--- src/rtl/signed_accumulator.sv ---
// Signed accumulator with valid/ready handshake on both sides and a sticky overflow flag.
// Define SIGNED_ACC_SAT_EN to saturate on overflow instead of wrapping.
module signed_accumulator #(
    parameter int SIZE     = 8,
    parameter int ACC_SIZE = 12
) (
    input  logic                clk,
    input  logic                rst_n,
    input  logic                in_valid,
    output logic                in_ready,
    input  logic [SIZE-1:0]     in_data,
    input  logic                in_sub,
    input  logic                in_clear,
    output logic                out_valid,
    input  logic                out_ready,
    output logic [ACC_SIZE-1:0] out_data,
    output logic                overflow
);

    logic                valid_q, valid_d;
    logic [ACC_SIZE-1:0] acc_q, acc_d;
    logic                ovf_q, ovf_d;

    logic                accept;
    logic [ACC_SIZE-1:0] base;
    logic [ACC_SIZE-1:0] operand_ext;
    logic [ACC_SIZE-1:0] operand_eff;
    logic [ACC_SIZE-1:0] sum;
    logic                sum_ovf;

    assign in_ready = !valid_q || out_ready;
    assign accept   = in_valid && in_ready;

    assign base        = in_clear ? '0 : acc_q;
    assign operand_ext = {{(ACC_SIZE-SIZE){in_data[SIZE-1]}}, in_data};
    // Negating in the wider accumulator width keeps the most-negative operand exact.
    assign operand_eff = in_sub ? (~operand_ext + 1'b1) : operand_ext;
    assign sum         = base + operand_eff;
    assign sum_ovf     = (base[ACC_SIZE-1] == operand_eff[ACC_SIZE-1])
                      && (sum[ACC_SIZE-1] != base[ACC_SIZE-1]);

    always_comb begin
        valid_d = valid_q;
        acc_d   = acc_q;
        ovf_d   = ovf_q;
        if (accept) begin
            valid_d = 1'b1;
`ifdef SIGNED_ACC_SAT_EN
            if (sum_ovf)
                acc_d = base[ACC_SIZE-1] ? {1'b1, {(ACC_SIZE-1){1'b0}}}
                                         : {1'b0, {(ACC_SIZE-1){1'b1}}};
            else
                acc_d = sum;
`else
            acc_d = sum;
`endif
            ovf_d = in_clear ? sum_ovf : (ovf_q | sum_ovf);
        end else if (out_ready) begin
            valid_d = 1'b0;
        end
    end

    always_ff @(posedge clk or negedge rst_n) begin
        if (!rst_n) begin
            valid_q <= 1'b0;
            acc_q   <= '0;
            ovf_q   <= 1'b0;
        end else begin
            valid_q <= valid_d;
            acc_q   <= acc_d;
            ovf_q   <= ovf_d;
        end
    end

    assign out_valid = valid_q;
    assign out_data  = acc_q;
    assign overflow  = ovf_q;

endmodule

--- config.mk ---
export PLATFORM = ihp-sg13g2
export DESIGN_NAME = signed_accumulator
export DESIGN_NICKNAME = d
export VERILOG_FILES = /design/src/rtl/signed_accumulator.sv
export SDC_FILE = /design/constraint.sdc
export NUM_CORES = 1
export LEC_CHECK = 0
export BUFFER_PORTS_ARGS = -buffer_cell sg13g2_buf_2
export CORE_MARGIN = 20
export CORE_UTILIZATION = 60
export CTS_CLUSTER_DIAMETER = 200
export CTS_CLUSTER_SIZE = 6
export DETAILED_ROUTE_END_ITERATION = 7
export GPL_ROUTABILITY_DRIVEN = 0
export PLACE_DENSITY = 0.83
export SYNTH_ARGS = -nofsm -noshare
export SYNTH_HDL_FRONTEND = slang
export SYNTH_SLANG_ARGS = --single-unit
--- constraint.sdc ---
create_clock -name clk -period 3.9 [get_ports clk]
set_clock_uncertainty 0.2 [all_clocks]
set_input_delay 0 -clock clk [delete_from_list [all_inputs] [get_ports clk]]
set_output_delay 0 -clock clk [all_outputs]
set_load 0.05 [all_outputs]
Word-level counts from Yosys, hierarchy flattened. Index checks and enable logic that the tools add are counted.

$add $sub $neg: 2. Multipliers: 0. Divide/modulo/power cells: 0. Order comparisons: 0. Equal/unequal tests: 2. Shift operators: 0. Mux-type cells: 5. Bitwise logic cells: 2. Reduce and logical (&&, ||, !) cells: 5.

Operators with widths (number): $mux W12 (2); $add A12 B1 Y12 const B (1); $add A12 B12 Y12 (1); $not A12 Y12 (1); $mux W1 (3); $logic_and A1 B1 Y1 (2); $reduce_bool A2 Y1 (1); $eq A1 B1 Y1 (1); $logic_not A1 Y1 (1); $logic_or A1 B1 Y1 (1); $ne A1 B1 Y1 (1); $or A1 B1 Y1 (1).

Register bits: 14. Latch bits: 0. Memory bits (writable): 0. Bits in read-only memories: 0. Input bits: 14. Output and inout bits: 15. Logic and storage cells: 19. Memories: 0.

Depth between registers and ports, before layout. Gate-level depths: netlist of run 1.

Depth in word-level cells: 8. Mapped depth: 13. Mapped depth without buffers: 11.

Least setup slack after synthesis of run 1. Ideal clock, no wire load.

Kind: register to register. Start point: register acc_q[1], in the netlist out_data[1]. End point: register acc_q[9], in the netlist out_data[9]. Setup time: 0.138 ns. Arrival time: 1.969 ns. Required time: 3.562 ns. Slack: 1.593 ns. Cell stages (with the launch flop): 12. Path buffers: 0. Clock period less this slack: 2.307 ns. Cells stage by stage: dfrbpq_1 > nor2_1 > nor4_1 > nor4_1 > nor3_1 > a221oi_1 > nor4_2 > nor4_2 > nor4_2 > a221oi_1 > or3_1 > a221oi_1.

Cells in the longest elaborated chain, start to end: 2.

RTL lines: from (decl) (RTL line 21) `logic [ACC_SIZE-1:0] acc_q, acc_d;`; from (signal assigned) (RTL line 66) `acc_q <= '0;`; from (signal assigned) (RTL line 70) `acc_q <= acc_d;`; $mux W12 (RTL line 34) `assign base = in_clear ? '0 : acc_q;`; $add A12 B12 Y12 (RTL line 38) `assign sum = base + operand_eff;`.

No other way between the ends. A chain may end at the register's enable or synchronous reset.

Worst setup path in the final report of run 1.
Start point: input port in_data[0]. End point: register acc_q[9], in the netlist out_data[9].

Cells in the longest elaborated chain, start to end: 4.

RTL lines: from (decl) (RTL line 11) `input logic [SIZE-1:0] in_data,`; $not A12 Y12 (RTL line 37) `assign operand_eff = in_sub ? (~operand_ext + 1'b1) : operand_ext;`; $add A12 B1 Y12 (RTL line 37); $mux W12 (*) (RTL line 37); $add A12 B12 Y12 (*) (RTL line 38).

Every way passes the cells marked *; elsewhere a longest branch is shown, timed or not.

==> summary.txt, run 1 <==
Post-synthesis mux area share - 2.418%
Core ar. - 4834 sq um
R2r setup slk - 1410 ps
Final setup fails - 0
I/O pin total - 29
Layout area overhead - 7.547%
Yosys Warn Count - 1
Critical Path AT - 2460 ps
Routed Metal2 length - 3251 microns
Slew Limit Fails - 0
Routed vias - 1829
Worst Hold Class - in2reg
Cell Pwr Density - 240.2 nW/um^2
1st-pass router iterations - 4
Tap cells - 0
Antenna Nets Post-Route - 0
Metal4 Wirelength - 154 microns
XOR/XNOR Fraction of Synth Area - 4.246%
Max FO, Critical Path - 6
Bufs on Longest Clock Path - 2
TritonCTS buffer count - 3
CTS clk-pin slew, worst paths - 50 ps
Hold worst-path end - out_data[8]$_DFFE_PN0P_
Hold_sp - in_data[7]
#FFs+latches synth - 14
Die height - 111.6 microns
Port Buffers - 28
Share of layout cells above drive strength 1 - 14.69%
Post-CTS sizing - 0
Largest family of logic cells by synthesized area - simple AND/OR/NAND/NOR gates
Max Clk Rate - 381.8 MHz
Leading area contributor after synthesis - dfrbpq_1
Total grt overflow - 0
Simple-gate share of the synthesized area - 36.26%
Pin count of the biggest net entering global routing - 9
Cell Area, Synth - 3077 sq um
Fin crit share - 67.17%
RSZ-0062 raised after global routing - false
Synth Instances - 248
Total wire length - 5878 microns
Worst setup SP type - input pin
Compound-Gate Fraction of Synth Area - 23.87%
Setup crit end kind - register
Die area - 12460 sq um
Initial antenna violation count - 0
Slew HR - 84.75%
Max-fanout violation count - 0
Worst-margin pin slew - 382.3 ps
Final net count - 302
Status - finished clean
Worst r2r src - out_data[1]$_DFFE_PN0P_
H-tree levels - 1
Max-cap violations - 0
Leak Pwr - 111.1 nW
Hold Fails Final Rpt - 0
VDD IR max - 2.309 mV
DR vias/cell - 6.395
Post-synth top area share - 22.29%
Fin Setup TNS - 0 ps
Min-Delay Path Depth - 5
Die width - 111.6 microns
Critical Path RT - 3750 ps
Core Rows - 18
CTS Sinks - 14
N_diodes - 0
Ranking of synthesized cells by area - dfrbpq_1, o21ai_1, a21oi_1
Worst flop-to-flop path endpoint - out_data[9]$_DFFE_PN0P_
Post-route minimum period - 2619 ps
Initial Utilization - 63.66%
WS Path Type - in2reg
Metal3 WL - 2473 microns
Vias in the first global route - 1698
Placed wire-length estimate - 4681 microns
Clock Latency Late Sink - 180 ps
Average wire per standard cell - 20.55 microns
GRT Total Usage - 6.540%
Share of the yosys chip area belonging to registers - 22.29%
Net Count, Synth - 262
Residual DRC - 0
First-pass GRT wire length - 9604 microns
CTS tree - built
Distinct cells, synth - 33
Total design power - 0.7950 mW
Post-Syn Area per Cell - 12.41 sq um
Clk root buf - buf_4
First DRT Iteration DRCs - 143
R2R cell count - 11
-- worst max-delay path by stage --
stage                                to                     from  slack [ps]
6_report        out_data[9]$_DFFE_PN0P_               in_data[0]        1280
4_1_cts         out_data[9]$_DFFE_PN0P_               in_data[2]        1310
5_1_grt        out_data[10]$_DFFE_PN0P_               in_data[0]        1070
2_1_floorplan   out_data[9]$_DFFE_PN0P_  out_data[1]$_DFFE_PN0P_        1590
3_5_place_dp    out_data[9]$_DFFE_PN0P_               in_data[1]        1390
3_3_place_gp    out_data[9]$_DFFE_PN0P_               in_data[1]        1420
-- cell usage in the layout (no fill, tap or decap), types with 5 or more instances in the layout --
cell	synthesis	routed
nand2b_1	11	11
buf_1	4	17
inv_1	12	12
nor4_1	7	7
buf_2	0	28
dfrbpq_1	14	14
nor2_1	27	27
nor3_1	12	12
o21ai_1	26	26
nor2b_1	7	7
and2_1	7	7
a21oi_1	25	25
dlygate4sd3_1	0	5
nand2_1	22	22
nand3_1	7	7
a221oi_1	10	10
a22oi_1	7	7
or2_2	5	5
xnor2_1	5	5
-- registers in the layout (all words and copies together), names as in the netlist --
signal	cells
out_data	12
out_valid	1
overflow	1
-- Yosys cell counts (all sizes together) --
master	instances
nand3	7
nor2	28
buf	15
a21oi	25
or2	9
nand3b	1
and4	1
nor4	10
nand2	22
or3	2
nor3	12
o21ai	26
nor2b	7
and3	1
and2	7
xnor2	5
mux2	4
xor2	4
dfrbpq	14
a221oi	10
a21o	4
a22oi	7
nand2b	11
or4	2
nand4	2
inv	12
-- layer usage --
layer	global-route usage [%]	up-vias	share of wire, %
Metal5	0	-	0
Metal4	0	0	2.6
Metal3	9.599	41	42
Metal2	17.63	819	55
Metal1	-	969	-
-- kinds of logic after synthesis --
kind of cell	Yosys count
AO/OA/AOI/OAI	72
XOR/XNOR	9
buffers and inverters	27
flip-flops	14
multiplexers	4
AND/OR/NAND/NOR	122
-- through the flow --
| stage | hold WS, ps | cells | area [sq um] | setup WS (ps) | utilization [%] |
|---|---|---|---|---|---|
| floorplan | -103.2 | 248 | 3077 | 1593 | - |
| global placement | -25.60 | 278 | 3184 | 1416 | 65.88 |
| detailed placement | -24.72 | 278 | 3184 | 1387 | 65.88 |
| CTS | 22.32 | 286 | 3309 | 1311 | 68.47 |
| global route | 26.22 | 286 | 3309 | 1070 | 68.47 |
| finish | 21.19 | 286 | 3309 | 1281 | 68.47 |
-- worst max-delay path, stage by stage --
cell,delay [ps]
dlygate4sd3_1,340
buf_2,90
buf_1,140
nand2b_1,80
nor4_1,240
nor4_1,110
nor4_1,310
o21ai_1,190
a21oi_1,190
nor4_2,70
nor4_2,270
a221oi_1,130
or3_1,150
a221oi_1,130
-- repair_timing --
| action | CTS | global route |
|---|---|---|
| setup endpoints to repair | 0 | 0 |
| hold endpoints to repair | 11 | 0 |
| setup buffers | 0 | 0 |
| hold buffers | 5 | 0 |
-- where the power goes --
| part | total, mW | internal, mW | switching [mW] |
|---|---|---|---|
| sequential | 0.305 | 0.261 | 0.0440 |
| combinational | 0.431 | 0.160 | 0.271 |
| clock | 0.0590 | 0.0284 | 0.0304 |
-- layout make-up --
class	instances	area (sq um)
clock buffers	3	43.55
fillers	261	1524
inverters	12	65.32
multi-input cells	207	2056
flip-flops and latches	14	685.8
repair buffers	50	459.0
Power figures use the tool's default switching activity.
==> inputs of run 2 (changes only) <==
Settings changed: CORE_UTILIZATION 60 to 54, PLACE_DENSITY 0.83 to 0.79.
Clock period 3.9 ns to 2.4 ns, I/O delays scaled along.
==> run 2 against run 1 <==
  * Global-route usage down 0.20 points
  * Wire length up 8.9%
  * Die area up 7.1%
  * Sequential power up 62%
  * Worst setup slack worse by 1200 ps
  * Clock-buffer cell count unchanged
  * Critical path type is now reg2reg
  * Largest power group unchanged
==> summary.txt, run 2 (synthesis gave the netlist of run 1 again) <==
Hold Fails Final Rpt - 0
Core ar. - 5378 sq um
Total wire length - 6400 microns
Core Rows - 19
Routed vias - 1904
Metal3 WL - 2618 microns
Slew HR - 87.39%
WS Path Type - reg2reg
Critical Path AT - 2130 ps
Worst setup SP type - register
Average wire per standard cell - 21.48 microns
Most common cell after layout, fill and taps aside - buf_2
Final net count - 314
VDD IR max - 9.737 mV
Tap cells - 0
Post-route minimum period - 2293 ps
First-pass GRT wire length - 10170 microns
Share of layout cells above drive strength 1 - 17.79%
Die area - 13340 sq um
Final setup fails - 0
Max-fanout violation count - 0
Die height - 115.5 microns
Layout area overhead - 12.91%
Die width - 115.5 microns
R2R cell count - 14
Fin area - 3475 sq um
Initial antenna violation count - 0
Residual DRC - 0
DR vias/cell - 6.389
Max-cap violations - 0
H-tree levels - 1
Hold worst-path end - out_data[5]$_DFFE_PN0P_
Metal4 Wirelength - 343 microns
Fin crit share - 95.54%
Pin count of the biggest net entering global routing - 9
GRT Total Usage - 6.338%
CP max stage cell - dfrbpq_1
Worst Hold Class - in2reg
R2r setup slk - 110 ps
CTS clk-pin slew, worst paths - 60 ps
Worst-path cell chain - nor2_1, nor4_2, buf_2, nor4_2, nor3_2, a221oi_1, buf_2, nor4_2, a221oi_1, nor4_2, buf_2, a221oi_1, or3_1, a221oi_1
Leak Pwr - 133.4 nW
Worst flop-to-flop path endpoint - out_data[9]$_DFFE_PN0P_
Slew Limit Fails - 0
Commonest cells after routing, fill and taps aside - buf_2, nor2_1, o21ai_1
CP delay by family, top - simple AND/OR/NAND/NOR gates
CTS tree - built
Placed wire-length estimate - 4890 microns
WP buf/inv - 3
Clk root buf - buf_4
Total grt overflow - 0
Antenna Nets Post-Route - 0
N_diodes - 0
Setup crit end kind - register
TritonCTS buffer count - 3
Max reg flops - 12
Initial Utilization - 57.22%
First DRT Iteration DRCs - 155
Routed Metal2 length - 3438 microns
Hold_sp - in_data[5]
Clock Latency Late Sink - 180 ps
Bufs on Longest Clock Path - 2
Crit-path max cell delay - 240 ps
Min-Delay Path Depth - 5
Cell Pwr Density - 385.0 nW/um^2
Status - finished clean
Max Clk Rate - 436.1 MHz
Fin Hold WS - 27.39 ps
Vias in the first global route - 1749
Placed instance area - 3222 sq um
Max FO, Critical Path - 6
Worst r2r src - out_data[0]$_DFFE_PN0P_
Critical Path RT - 2240 ps
Final core utilization - 64.61%
Port Buffers - 28
1st-pass router iterations - 4
I/O pin total - 29
CTS Sinks - 14
Worst-margin pin slew - 316.2 ps
run 2: cell types whose count changed in the layout (fill, tap and decap cells not counted), sizes merged:
cell | previous run | this run
dlygate4sd2 | 0 | 1
dlygate4sd3 | 5 | 4
buf | 48 | 60
run 2: area by class of cell:
cell class / instances / area, sq um
clock buffers: 3 / 43.55
fillers: 304 / 1903
inverters: 12 / 65.32
multi-input cells: 207 / 2112
flip-flops and latches: 14 / 687.7
repair buffers: 62 / 566.1
run 2: per-stage QoR:
stage / setup slack [ps] / setup TNS [ps] / std cells / total power, mW
2_1_floorplan: 93.16 / 0 / 248 / 1.071
3_3_place_gp: 129.9 / 0 / 283 / 1.187
3_5_place_dp: -0.5160 / -0.5160 / 283 / 1.198
4_1_cts: 34.47 / 0 / 293 / 1.316
5_1_grt: -33.27 / -58.45 / 298 / 1.426
6_report: 107.0 / 0 / 298 / 1.338
run 2: worst max-delay path by stage:
| stage | depth (start not counted) | from | slack (ps) | to |
|---|---|---|---|---|
| after floorplan | 11 | out_data[1]$_DFFE_PN0P_ | 90 | out_data[9]$_DFFE_PN0P_ |
| after global placement | 11 | out_data[1]$_DFFE_PN0P_ | 130 | out_data[9]$_DFFE_PN0P_ |
| after detailed placement | 11 | out_data[1]$_DFFE_PN0P_ | -0.5 | out_data[9]$_DFFE_PN0P_ |
| after CTS | 14 | in_clear | 30 | out_data[9]$_DFFE_PN0P_ |
| after global routing | 14 | out_data[0]$_DFFE_PN0P_ | -30 | out_data[9]$_DFFE_PN0P_ |
| final | 14 | out_data[0]$_DFFE_PN0P_ | 110 | out_data[9]$_DFFE_PN0P_ |
run 2: worst min-delay path, delay by kind of cell:
family	cells	cell delay, ps
compound gates	1	60
xor+xnor	2	200
buf+inv	1	80
simple gates	1	40
run 2: timing repair:
action | 4_1_cts | 5_1_grt
setup buffers | 2 | 5
pin swaps | 1 | 8
setup endpoints to repair | 3 | 6
resized for setup | 0 | 10
hold buffers | 5 | 0
endpoints found under the hold margin | 12 | 0
run 2: routing by layer:
layer | part of all wire [%] | GRT usage (%) | up-vias
Metal1 | - | - | 989
Metal2 | 54 | 17.64 | 849
Metal3 | 41 | 8.871 | 66
Metal4 | 5.4 | 0 | 0
Metal5 | 0 | 0 | -
run 2: power breakdown:
part           internal (mW)  switching (mW)  total [mW]
registers              0.424          0.0697       0.494
logic                  0.286           0.456       0.742
clock network         0.0464          0.0551       0.102
